<file path="config.mk">
export PLATFORM = asap7
export DESIGN_NAME = inv_mix_column_serial
export DESIGN_NICKNAME = d
export VERILOG_FILES = /design/src/rtl/aes_pkg.sv /design/src/rtl/gf_inv_mul.sv /design/src/rtl/inv_mix_column_serial.sv
export SDC_FILE = /design/constraint.sdc
export NUM_CORES = 1
export LEC_CHECK = 0
export BUFFER_PORTS_ARGS = -buffer_cell BUFx2_ASAP7_75t_R
export CAP_MARGIN = 15
export CORE_MARGIN = 2
export CORE_UTILIZATION = 52
export CORNER = WC
export CTS_BUF_LIST = BUFx4_ASAP7_75t_R
export DETAILED_ROUTE_END_ITERATION = 10
export PLACE_DENSITY = 0.69
export SLEW_MARGIN = 0
export SYNTH_ARGS = -nofsm -noshare
export SYNTH_HDL_FRONTEND = slang
export SYNTH_HIERARCHICAL = 1
export SYNTH_MINIMUM_KEEP_SIZE = 0
export SYNTH_SLANG_ARGS = --single-unit
</file>
<file path="constraint.sdc">
# times in ps, capacitances in fF
create_clock -name clk -period 730 [get_ports clk]
set_input_delay 146 -clock clk [delete_from_list [all_inputs] [get_ports clk]]
set_output_delay 146 -clock clk [all_outputs]
set_load 5 [all_outputs]
</file>
<file path="src/rtl/aes_pkg.sv">
// Shared AES GF(2^8) types, InvMixColumns coefficient matrix and field helpers.
package aes_pkg;

    typedef logic [7:0]  byte_t;
    typedef logic [31:0] col_t;

    // Row i, column j coefficient of the InvMixColumns matrix.
    localparam byte_t INV_MC [4][4] = '{
        '{8'h0e, 8'h0b, 8'h0d, 8'h09},
        '{8'h09, 8'h0e, 8'h0b, 8'h0d},
        '{8'h0d, 8'h09, 8'h0e, 8'h0b},
        '{8'h0b, 8'h0d, 8'h09, 8'h0e}
    };

    function automatic byte_t xtime(input byte_t a);
        return {a[6:0], 1'b0} ^ (a[7] ? 8'h1b : 8'h00);
    endfunction

    function automatic byte_t gmul_inv(input byte_t a, input byte_t coef);
        byte_t x2, x4, x8;
        x2 = xtime(a);
        x4 = xtime(x2);
        x8 = xtime(x4);
        case (coef)
            8'h09:   return x8 ^ a;
            8'h0b:   return x8 ^ x2 ^ a;
            8'h0d:   return x8 ^ x4 ^ a;
            8'h0e:   return x8 ^ x4 ^ x2;
            default: return 8'h00;
        endcase
    endfunction

endpackage

</file>
<file path="src/rtl/gf_inv_mul.sv">
// Combinational GF(2^8) products of one byte by the four InvMixColumns coefficients.
module gf_inv_mul
    import aes_pkg::*;
(
    input  byte_t d_i,
    output byte_t x9_o,
    output byte_t xb_o,
    output byte_t xd_o,
    output byte_t xe_o
);

    byte_t x2, x4, x8;

    assign x2 = xtime(d_i);
    assign x4 = xtime(x2);
    assign x8 = xtime(x4);

    assign x9_o = x8 ^ d_i;
    assign xb_o = x8 ^ x2 ^ d_i;
    assign xd_o = x8 ^ x4 ^ d_i;
    assign xe_o = x8 ^ x4 ^ x2;

endmodule

</file>
<file path="src/rtl/inv_mix_column_serial.sv">
// Byte-serial AES InvMixColumns: four bytes in (row 0 first), one 32-bit column out
// on a held output register with valid/ready handshakes on both sides.
module inv_mix_column_serial
    import aes_pkg::*;
#(
    parameter bit ROW0_MSB = 1'b1
) (
    input  logic        clk,
    input  logic        rst_n,
    input  logic        clr,
    input  logic        in_valid,
    output logic        in_ready,
    input  logic [7:0]  d_in,
    output logic        out_valid,
    input  logic        out_ready,
    output logic [31:0] d_out,
    output logic        busy
);

    logic [1:0] cnt_q, cnt_d;
    byte_t      acc_q [4];
    byte_t      acc_d [4];
    col_t       dout_q, dout_d;
    logic       ovld_q, ovld_d;

    byte_t      x9, xb, xd, xe;
    byte_t      prod [4];
    logic       fire_in;

    function automatic byte_t pick(input byte_t coef, input byte_t p9, input byte_t pb,
                                   input byte_t pd, input byte_t pe);
        case (coef)
            8'h09:   return p9;
            8'h0b:   return pb;
            8'h0d:   return pd;
            default: return pe;
        endcase
    endfunction

    gf_inv_mul u_gf_inv_mul (
        .d_i  (d_in),
        .x9_o (x9),
        .xb_o (xb),
        .xd_o (xd),
        .xe_o (xe)
    );

    // One multiplier shared by all rows; the byte position selects each row's coefficient.
    always_comb begin
        for (int i = 0; i < 4; i++) begin
            prod[i] = pick(INV_MC[i][cnt_q], x9, xb, xd, xe);
        end
    end

    // Only the 4th byte needs the output slot, so only it can stall.
    assign in_ready  = !((cnt_q == 2'd3) && ovld_q && !out_ready);
    assign fire_in   = in_valid && in_ready;
    assign busy      = (cnt_q != 2'd0);
    assign out_valid = ovld_q;
    assign d_out     = dout_q;

    always_comb begin
        cnt_d  = cnt_q;
        acc_d  = acc_q;
        dout_d = dout_q;
        ovld_d = ovld_q;

        if (out_ready) begin
            ovld_d = 1'b0;
        end

        if (clr) begin
            cnt_d = 2'd0;
            for (int i = 0; i < 4; i++) acc_d[i] = 8'h00;
        end else if (fire_in) begin
            if (cnt_q == 2'd3) begin
                for (int i = 0; i < 4; i++) begin
                    if (ROW0_MSB) dout_d[8*(3-i) +: 8] = acc_q[i] ^ prod[i];
                    else          dout_d[8*i +: 8]     = acc_q[i] ^ prod[i];
                    acc_d[i] = 8'h00;
                end
                ovld_d = 1'b1;
                cnt_d  = 2'd0;
            end else begin
                for (int i = 0; i < 4; i++) acc_d[i] = acc_q[i] ^ prod[i];
                cnt_d = cnt_q + 2'd1;
            end
        end
    end

    always_ff @(posedge clk or negedge rst_n) begin
        if (!rst_n) begin
            cnt_q  <= 2'd0;
            acc_q  <= '{default: 8'h00};
            dout_q <= 32'h0;
            ovld_q <= 1'b0;
        end else begin
            cnt_q  <= cnt_d;
            acc_q  <= acc_d;
            dout_q <= dout_d;
            ovld_q <= ovld_d;
        end
    end

endmodule

</file>
Yosys cells after proc, flatten, opt, wreduce, memory -nomap -nowiden
Cells that the tools add are included.
W data, S select, Z words.
{"block": "word_totals", "elab_cells": 74, "reg_bits": 67, "out_inout_bits": 35, "input_bits": 13}
{"block": "classes", "add_sub_neg": 1, "eq_ne": 13, "n_bitwise": 15, "magnitude_cmp": 1, "n_mux": 29, "n_reduce_logical": 8}
{"operator": "$xor A8 B8 Y8", "n": 13}
{"operator": "$eq A8 B4 Y1 const B", "n": 12}
{"operator": "$mux W32", "n": 3}
{"operator": "$pmux W8 S3", "n": 4}
{"operator": "$bmux W8 S2", "n": 4}
{"operator": "$mux W8", "n": 8}
{"operator": "$mux W5", "n": 3}
{"operator": "$mux W2", "n": 3}
{"operator": "$mux W1", "n": 4}
{"operator": "$reduce_bool A2 Y1", "n": 2}
{"operator": "$ge A3 B3 Y1 const B", "n": 1}
{"operator": "$logic_and A1 B1 Y1", "n": 3}
{"operator": "$not A2 Y3", "n": 1}
{"operator": "$reduce_and A3 Y1", "n": 1}
{"operator": "$add A2 B1 Y2 const B", "n": 1}
{"operator": "$eq A2 B2 Y1 const B", "n": 1}
{"operator": "$logic_not A1 Y1", "n": 2}
{"operator": "$not A1 Y1", "n": 1}

Logic depth before layout (Yosys ltp)
Gate-level depths: netlist of run 1.
{"block": "depth", "ltp_word": 13, "ltp_mapped": 8, "ltp_nobuf": 7}

Hierarchy
The synthesis of run 1 kept the hierarchy.
{"module": "inv_mix_column_serial", "seq_area_each_um2": 25.398, "cells_each": 656, "area_each_um2": 89.434, "n_inst": 1}
{"module": "gf_inv_mul", "seq_area_each_um2": 0.000, "cells_each": 46, "area_each_um2": 7.305, "n_inst": 1}

Least setup slack after synthesis of run 1
No wires, ideal clock.
{"block": "synth_timing", "path_kind": "input to register", "startpoint": "in d_in[6]", "endpoint": "reg acc_q[4] (netlist bit)", "path_slack_ps": 161.7, "setup_time_ps": 40.9, "t_arrival_ps": 527.5, "path_buffers": 1, "required_time_ps": 689.1, "stages": 8, "path_cell_list": "BUFx6f > XNOR2x2 > XNOR2x2 > XNOR2x1 > NAND2x1 > OA211x2 > OR5x1 > AOI22x1"}
{"block": "synth_via", "elab_chain_cells": 11, "elab_cells_between_ends": 15, "cone_classes": "mux (5); bitwise (10)"}
{"element": "start: declaration", "line": "inv_mix_column_serial.sv:13", "rtl": "input logic [7:0] d_in,"}
{"element": "$xor A8 B8 Y8", "line": "aes_pkg.sv:16", "rtl": "return {a[6:0], 1'b0} ^ (a[7] ? 8'h1b : 8'h00);"}
{"element": "$mux W5", "line": "aes_pkg.sv:16"}
{"element": "$xor A8 B8 Y8 (2 in series)", "line": "aes_pkg.sv:16"}
{"element": "$xor A8 B8 Y8 (2 in series)", "line": "gf_inv_mul.sv:19", "rtl": "assign xb_o = x8 ^ x2 ^ d_i;"}
{"element": "named net xb[4]", "line": "inv_mix_column_serial.sv:26", "rtl": "byte_t x9, xb, xd, xe;"}
{"element": "$pmux W8 S3", "line": "inv_mix_column_serial.sv:32", "rtl": "case (coef)"}
{"element": "$xor A8 B8 Y8", "line": "inv_mix_column_serial.sv:85", "rtl": "for (int i = 0; i < 4; i++) acc_d[i] = acc_q[i] ^ prod[i];"}
{"element": "$mux W32", "line": "inv_mix_column_serial.sv:76", "rtl": "if (cnt_q == 2'd3) begin"}
{"element": "$mux W32", "line": "inv_mix_column_serial.sv:75", "rtl": "end else if (fire_in) begin"}
{"element": "$mux W32", "line": "inv_mix_column_serial.sv:72", "rtl": "if (clr) begin"}
{"element": "end signal: assignment", "line": "inv_mix_column_serial.sv:94", "rtl": "acc_q <= '{default: 8'h00};"}
{"element": "end signal: assignment", "line": "inv_mix_column_serial.sv:99", "rtl": "acc_q <= acc_d;"}
{"element": "end: declaration", "line": "inv_mix_column_serial.sv:21", "rtl": "byte_t acc_q [4];"}
The timed path passes the listed nets, and every way through them passes these cells. The select of a mux whose other input is x is not followed.
A chain may end at the register's enable or synchronous reset.

Worst setup path after layout of run 1
{"block": "layout_timing", "startpoint": "reg cnt_q[0]", "endpoint": "out busy"}
{"block": "layout_via", "elab_chain_cells": 1}
{"element": "start: declaration", "line": "inv_mix_column_serial.sv:20", "rtl": "logic [1:0] cnt_q, cnt_d;"}
{"element": "start signal: assignment", "line": "inv_mix_column_serial.sv:98", "rtl": "cnt_q <= cnt_d;"}
{"element": "$reduce_bool A2 Y1", "line": "inv_mix_column_serial.sv:58", "rtl": "assign busy = (cnt_q != 2'd0);"}
{"element": "end: declaration", "line": "inv_mix_column_serial.sv:17", "rtl": "output logic busy"}
No other way between the ends.

==> results of run 1 <==
-- stage by stage --
step	hold WS (ps)	cell area (µm²)	total power, W	util	setup WS [ps]
floorplan	94.8	99.6	0.000312	-	162
global placement	97.9	102	0.000345	0.571	117
detailed placement	99.7	102	0.000348	0.571	104
CTS	79.4	104	0.000404	0.579	157
global route	77.5	104	0.000419	0.579	143
finish	79.8	104	0.000402	0.579	160
-- worst min path at each step --
stage	start	endpoint
after global routing	rst_n	d_out[31]
after detailed placement	acc_q[0]	acc_q[0]
after global placement	acc_q[5]	acc_q[5]
final	rst_n	d_out[31]
after CTS	rst_n	d_out[31]
after floorplan	acc_q[0]	acc_q[0]
-- critical path: stages, from the launching register on --
cell,delay [ps]
DFFASRHQNx1,136
BUFx2,97
NAND2x1,44
BUFx2,54
-- power by group through the flow --
stage          Combinational (W)  Sequential [W]  Clock (W)
5_1_grt                 0.000228        0.000130  0.0000605
3_3_place_gp            0.000215        0.000130          0
2_1_floorplan           0.000186        0.000126          0
3_5_place_dp            0.000218        0.000130          0
6_report                0.000217        0.000129  0.0000563
4_1_cts                 0.000218        0.000129  0.0000574
-- routing by layer --
layer | routed length, µm | part of all wire | vias up | GRT usage
M1 | - | - | 2591 | -
M2 | 822 | 0.39 | 3908 | 0.196
M3 | 1020 | 0.49 | 422 | 0.162
M4 | 212 | 0.10 | 46 | 0.0227
M5 | 41 | 0.020 | 2 | 0.0171
M6 | 1 | 0.00048 | 0 | 0
M7 | 0 | 0 | - | 0
-- kinds of logic (layout without fill, tap and decap cells) --
| kind of cell | count (synthesis) | count (layout) | share of synthesized area |
|---|---|---|---|
| other cells | 1 | 67 | 0.000452 |
| compound gates | 221 | 221 | 0.359 |
| buf+inv | 148 | 173 | 0.0948 |
| simple gates | 222 | 222 | 0.211 |
| xor+xnor | 43 | 43 | 0.0723 |
| flops | 67 | 67 | 0.263 |
-- cells in the final DEF, fill, tap and decap left out, types with 23 or more instances in the layout --
master	count
INVx1	92
OA211x2	89
DFFASRHQNx1	67
TIEHIx1	67
BUFx2	57
AND2x2	55
AO211x2	48
NOR2x1	41
OR3x1	35
NAND2x1	33
AO31x2	32
AND4x1	25
AO21x1	24
XNOR2x2	23
-- registers in the layout (all words and copies together), names as in the netlist --
name       flops
out_valid      1
cnt_q          2
d_out         32
acc_q         32
-- layout make-up --
type / count / area, µm² / share of cell area
Timing Repair Buffer: 63 / 4.88 / 0.0470
Clock inverter: 3 / 0.175 / 0.00168
Tie cell: 67 / 2.93 / 0.0282
Inverter: 94 / 4.16 / 0.0400
Multi-Input combinational cell: 486 / 62.1 / 0.598
Tap cell: 98 / 2.86 / 0.0275
Sequential cell: 67 / 25.4 / 0.245
Clock buffer: 13 / 1.33 / 0.0128
==> qor.csv, run 1 <==
metric;value;unit
drc;0;
grt_util_all_layers;0.0818;
via_per_inst;7.82;
synthArstFlopShare;1.00;
cts_tree;done;
finalNetCount;801;
final-setup-viol-count;0;
cts_max_path_buffers;2;
drive_above_1_share;0.460;
clockRootBuffer;BUFx4;
regToRegStartpoint;cnt_q[0];
h-tree-depth;3;
postRouteAntennaNets;0;
synth_top_area_frac;0.263;
start_util;0.539;
drtIter0Drc;143;
numPortBuffers;47;
clockPowerShare;0.140;
wire_per_inst;2.35;µm
area_growth;7.35;%
num_vias;6969;
start_kind;register;
synth_area_leader_cell;DFFASRHQNx1;
clkSinkCount;67;
crit_required;584;ps
yosys-top-cells-count;INVx1 (93), OA211x2 (89), DFFASRHQNx1 (67), AND2x2 (55), AO211x2 (48);
place_congestion;0.595;
grt_pass1_vias;6237;
first_pass_iters;3;
overflow;0;
final-max-slew-violation-count;0;
dp.cells;875;
relSlewSlack;0.184;
critPathMaxFanout;28;
cp_data_arrival_time;424;ps
sw_frac_of_total;0.424;
combPwrFrac;0.540;
p_sw;0.000170;W
maxCapViolCount;0;
crit_end;busy;
wl;2090;µm
end_kind;primary output;
ys.flop_type;DFFASRHQNx1;
power_leakage;988;nW
worstSetupPathType;reg2out;
fin_crit;570;ps
yosysWarnings;33;
synthTopCellsByArea;DFFASRHQNx1 (26%), AO211x2 (12%), OA211x2 (11%);
reg2reg_depth;5;
post-route-period-util;0.780;
power_density;3870;nW/µm²
grt_setup_unrepaired;no;
cts_made_buffers;9;
synth_cells;702;
fp.coreArea;179;µm²
ir_drop;1.05;mV
clk_latency;92;ps
layout.cells.non_filler;891;
hp-class;in2async;
dp_hpwl;1530;µm
die_h;17.6;µm
seq_power_share;0.320;
grt_max_degree;59;
grt_pass1_wl;3270;µm
syn-cell-area;96.7;µm²
num-fill-cells;978;
synth_cell_types;33;
io_pins;48;
cts_setup_buffers;0;
rows;49;
max_freq;1760;MHz
clk_pin_slew;34;ps
post-synth-top-count-cell;INVx1;
synth-seq-cells;67;
tightestPinTransition;261;ps
worstReg2RegEnd;acc_q[6];
status;completed;
rrSetupSlack;206;ps
avgSynthCellArea;0.138;µm²
p_int;0.000231;W
n_antenna_cell;0;
hold_viol;0;
fin_setup_tns;0;ps
finClkSkew;5.85;ps
die_w;17.6;µm
cts_resized;0;
dieArea;311;µm²
critPathLaunch;cnt_q[0];
hold_buffers;0;
synth_seq_area_share;0.263;
No activity file was read; power rests on OpenSTA's default activity.
==> run 2: changes to the inputs <==
clock period = 550 ps   (was 730 ps; I/O delays follow)
==> qor.csv, run 2 (synthesis results as in run 1) <==
metric;value;unit;change
layout_common_cells;INVx1 (92), OA211x2 (89), BUFx2 (85), DFFASRHQNx1 (67), TIEHIx1 (67);;
hold_viol;0;;unchanged
clk_latency;94;ps;+2 ps
critPathBufInv;1;;-1
rrSetupSlack;59;ps;-146 ps
io_pins;48;;unchanged
worstSetupPathType;reg2out;;
dieArea;311;µm²;unchanged
hold_buffers;0;;unchanged
m2_length;801;µm;-2.6%
fin_crit;494;ps;
die_h;17.6;µm;unchanged
layout_commonest_cell;INVx1;;
drtIter0Drc;180;;+26%
grt_pass1_vias;6396;;+2.5%
cp.depth;2;;-1
start_kind;register;;
first_pass_iters;4;;+1
route.m4.wl;178;µm;-16%
hp-class;in2async;;
postRouteAntennaNets;0;;unchanged
grt_util_all_layers;0.0785;;-0.00324
cts_resized;0;;unchanged
max_freq;2020;MHz;
drc;0;;unchanged
pre_cts_slack;5.78;ps;-97.9 ps
cts_max_path_buffers;2;;unchanged
crit_required;440;ps;-144 ps
fin_setup_tns;0;ps;unchanged
finalNetCount;835;;+4.2%
crit_end;in_ready;;
worstReg2RegEnd;acc_q[7];;
finClkSkew;6.36;ps;+0.507 ps
rows;49;;unchanged
status;completed;;
maxCapViolCount;0;;unchanged
die_w;17.6;µm;unchanged
via_per_inst;7.58;;-3.1%
ir_drop;1.32;mV;+26%
grt_setup_unrepaired;no;;
grt_pass1_wl;3180;µm;-2.8%
n_antenna_cell;0;;unchanged
cts_setup_buffers;0;;unchanged
clk_pin_slew;36;ps;+2 ps
cpPeakStageDelay;150;ps;+14 ps
area_growth;9.93;%;
wire_per_inst;2.21;µm;-5.9%
timing.final.ws_setup;56.0;ps;-104 ps
critPathMaxFanout;9;;-68%
clockRootBuffer;BUFx4;;
cts_made_buffers;9;;unchanged
numPortBuffers;47;;unchanged
slowest_stage;DFFASRHQNx1;;
reg2reg_depth;5;;unchanged
wl_m3;1040;µm;+1.8%
regToRegStartpoint;cnt_q[0];;
start_util;0.539;;unchanged
cts_tree;done;;
fin_util;0.593;;+0.0139
post-route-period-util;0.898;;
cp_top_family;flip-flops;;
h-tree-depth;3;;unchanged
num_vias;7010;;+0.59%
power_density;5070;nW/µm²;+31%
overflow;0;;unchanged
final-max-slew-violation-count;0;;unchanged
whs;29.1;ps;-50.6 ps
final-setup-viol-count;0;;unchanged
cp_cell_sequence;OR4x1 > BUFx2;;
grt_max_degree;57;;-3.4%
place_congestion;0.599;;+0.66%
finalPower;0.000539;W;+34%
clkSinkCount;67;;unchanged
end_kind;primary output;;
wl;2050;µm;-2.3%
relSlewSlack;0.459;;+0.275
critPathLaunch;cnt_q[0];;
fp.coreArea;179;µm²;unchanged
dp_hpwl;1510;µm;-1.1%
power_leakage;1030;nW;+4.0%
cp_data_arrival_time;384;ps;-40 ps
tightestPinTransition;173;ps;-87.9 ps
drive_above_1_share;0.482;;+0.0222
run 2: cell types whose count changed in the layout (fill, tap and decap cells not counted), sizes merged:
cell  previous run  this run
INV             97       100
BUF             76       107
run 2: metal layers:
layer	share of wire	global-route usage
M5	0.015	0.0131
M7	0	0
M4	0.087	0.0209
M2	0.39	0.179
M3	0.51	0.165
M6	0	0
run 2: layout make-up:
class | instances | area, µm²
fill | 952 | 73.0
timing repair buffer | 97 | 7.45
multi-input combinational | 486 | 62.1
tap | 98 | 2.86
sequential | 67 | 25.4
clock buffer | 10 | 1.02
inverter | 94 | 4.16
tie | 67 | 2.93
clock inverter | 6 | 0.408
run 2: per-stage QoR:
step | instance area (µm²) | std cells
floorplan | 99.6 | 768
global placement | 105 | 909
detailed placement | 105 | 909
CTS | 106 | 925
global route | 106 | 925
finish | 106 | 925
run 2: how the worst min path moves through the flow:
| stage | start | to | depth (start not counted) |
|---|---|---|---|
| 6_report | rst_n | d_out[31] | 1 |
| 4_1_cts | rst_n | d_out[31] | 1 |
| 5_1_grt | rst_n | d_out[31] | 1 |
| 2_1_floorplan | rst_n | acc_q[0] | 0 |
| 3_3_place_gp | acc_q[2] | acc_q[2] | 1 |
| 3_5_place_dp | acc_q[7] | acc_q[7] | 1 |
run 2: where the power goes:
| part | switching, W | internal (W) |
|---|---|---|
| Sequential | 0.0000295 | 0.000140 |
| Combinational | 0.000157 | 0.000140 |
| Clock | 0.0000426 | 0.0000284 |
run 2: worst register-to-register path: stages, from the launching register on:
cell	delay (ps)
DFFASRHQNx1	148
BUFx5	107
NAND2x1	28
OA211x2	67
OR5x1	82
AOI22x1	24
==> run 3: changes to the inputs <==
clock period = 560 ps   (was 550 ps; I/O delays follow)
==> qor.csv, run 3 (synthesis results as in run 1) <==
metric;value;unit;change
status;completed;;
dp_hpwl;1560;µm;+3.3%
via_per_inst;7.62;;+0.58%
grt_pass1_wl;3290;µm;+3.3%
clkSinkCount;67;;unchanged
clockRootBuffer;BUFx4;;
postRouteAntennaNets;0;;unchanged
overflow;0;;unchanged
layout_common_cells;INVx1 (92), OA211x2 (89), BUFx2 (81), DFFASRHQNx1 (67), TIEHIx1 (67);;
finalNetCount;832;;-0.36%
relSlewSlack;0.373;;-0.0854
end_kind;register;;
cp_cell_sequence;BUFx6f > BUFx3 > NAND2x1 > OA211x2 > OA211x2 > OR3x2;;
clk_pin_slew;35;ps;about the same
fin_area;106;µm²;about the same
power_leakage;1030;nW;+0.78%
first_pass_iters;4;;unchanged
grt_pass1_vias;6387;;-0.14%
start_kind;register;;
grt_setup_unrepaired;no;;
ir_drop;1.68;mV;+27%
maxCapViolCount;0;;unchanged
num_vias;7028;;+0.26%
start_util;0.539;;unchanged
area_growth;9.99;%;about the same
grt_util_all_layers;0.0824;;+0.00388
grt_max_degree;52;;-8.8%
cpPeakStageDelay;128;ps;-22 ps
cts_made_buffers;9;;unchanged
final-max-slew-violation-count;0;;unchanged
rrSetupSlack;64;ps;+4 ps
crit_required;646;ps;+206 ps
worstSetupPathType;reg2reg;;
n_antenna_cell;0;;unchanged
wl;2090;µm;+2.2%
fin_setup_tns;0;ps;unchanged
regToRegStartpoint;cnt_q[0];;
drc;0;;unchanged
power_density;5010;nW/µm²;-1.1%
cp_data_arrival_time;582;ps;+198 ps
hp-class;in2async;;
fin_util;0.593;;about the same
drive_above_1_share;0.481;;-0.00188
wire_per_inst;2.27;µm;+2.5%
h-tree-depth;3;;unchanged
cts_resized;0;;unchanged
hold_viol;0;;unchanged
post-route-period-util;0.886;;
worstReg2RegEnd;acc_q[11];;
placed_area;105;µm²;about the same
critPathMaxFanout;51;;+42
die_w;17.6;µm;unchanged
dieArea;311;µm²;unchanged
tightestPinTransition;200;ps;+27.3 ps
place_congestion;0.572;;-4.6%
hold_buffers;0;;unchanged
layout_commonest_cell;INVx1;;
final-setup-viol-count;0;;unchanged
slowest_stage;DFFASRHQNx1;;
cts_max_path_buffers;2;;unchanged
cp_common_cell;OA211x2;;
io_pins;48;;unchanged
die_h;17.6;µm;unchanged
drtIter0Drc;289;;+61%
fp.coreArea;179;µm²;unchanged
cts_tree;done;;
max_freq;2020;MHz;
fin_crit;496;ps;
clk_latency;92;ps;-2 ps
cts_setup_buffers;0;;unchanged
rows;49;;unchanged
numPortBuffers;47;;unchanged
num-fill-cells;923;;-3.0%
finClkSkew;5.43;ps;-0.930 ps
reg2reg_depth;6;;+1
run 3: worst max-delay path by stage:
stage,start,to,slack [ps],depth (start not counted)
6_report,cnt_q[0],acc_q[11],64,6
5_1_grt,cnt_q[0],acc_q[11],44,6
4_1_cts,cnt_q[0],acc_q[11],67,6
3_5_place_dp,d_in[5],acc_q[9],8,9
3_3_place_gp,d_in[5],acc_q[9],15,9
2_1_floorplan,d_in[6],acc_q[4],26,8
run 3: power by group:
part           internal, W  switching (W)   total, W
sequential        0.000137      0.0000290   0.000166
clock            0.0000337      0.0000401  0.0000739
combinational     0.000137       0.000156   0.000293
total             0.000307       0.000225   0.000533
run 3: layer usage:
layer	wire length (µm)	vias to the layer above	global-route usage
M2	787	3910	0.192
M3	1040	414	0.169
M1	-	2653	-
M5	47	0	0.0192
M7	0	-	0
M4	215	51	0.0182
M6	0	0	0
run 3: area by class of cell:
| cell class | count | area [µm²] | share of cell area |
|---|---|---|---|
| multi-input cells | 486 | 62.1 | 0.584 |
| inverters | 94 | 4.16 | 0.0391 |
| clock inverters | 3 | 0.190 | 0.00178 |
| tie cells | 67 | 2.93 | 0.0275 |
| flip-flops and latches | 67 | 25.4 | 0.239 |
| well taps | 98 | 2.86 | 0.0269 |
| clock buffers | 13 | 1.33 | 0.0125 |
| repair buffers | 94 | 7.42 | 0.0697 |
run 3: critical path: cells and delay by family, from the launching register on:
kind,cells,cell delay [ps]
buf+inv,2,156
flops,1,128
compound gates,2,110
simple gates,2,83
run 3: through the flow:
step           hold slack, ps  setup WS [ps]  cells  total power [W]
5_1_grt                  45.0           43.8    922         0.000554
6_report                 45.2           63.9    922         0.000533
2_1_floorplan            83.8           25.7    768         0.000406
3_5_place_dp             99.4           7.90    906         0.000461
3_3_place_gp             97.9           14.8    906         0.000456
4_1_cts                  45.1           66.9    922         0.000535
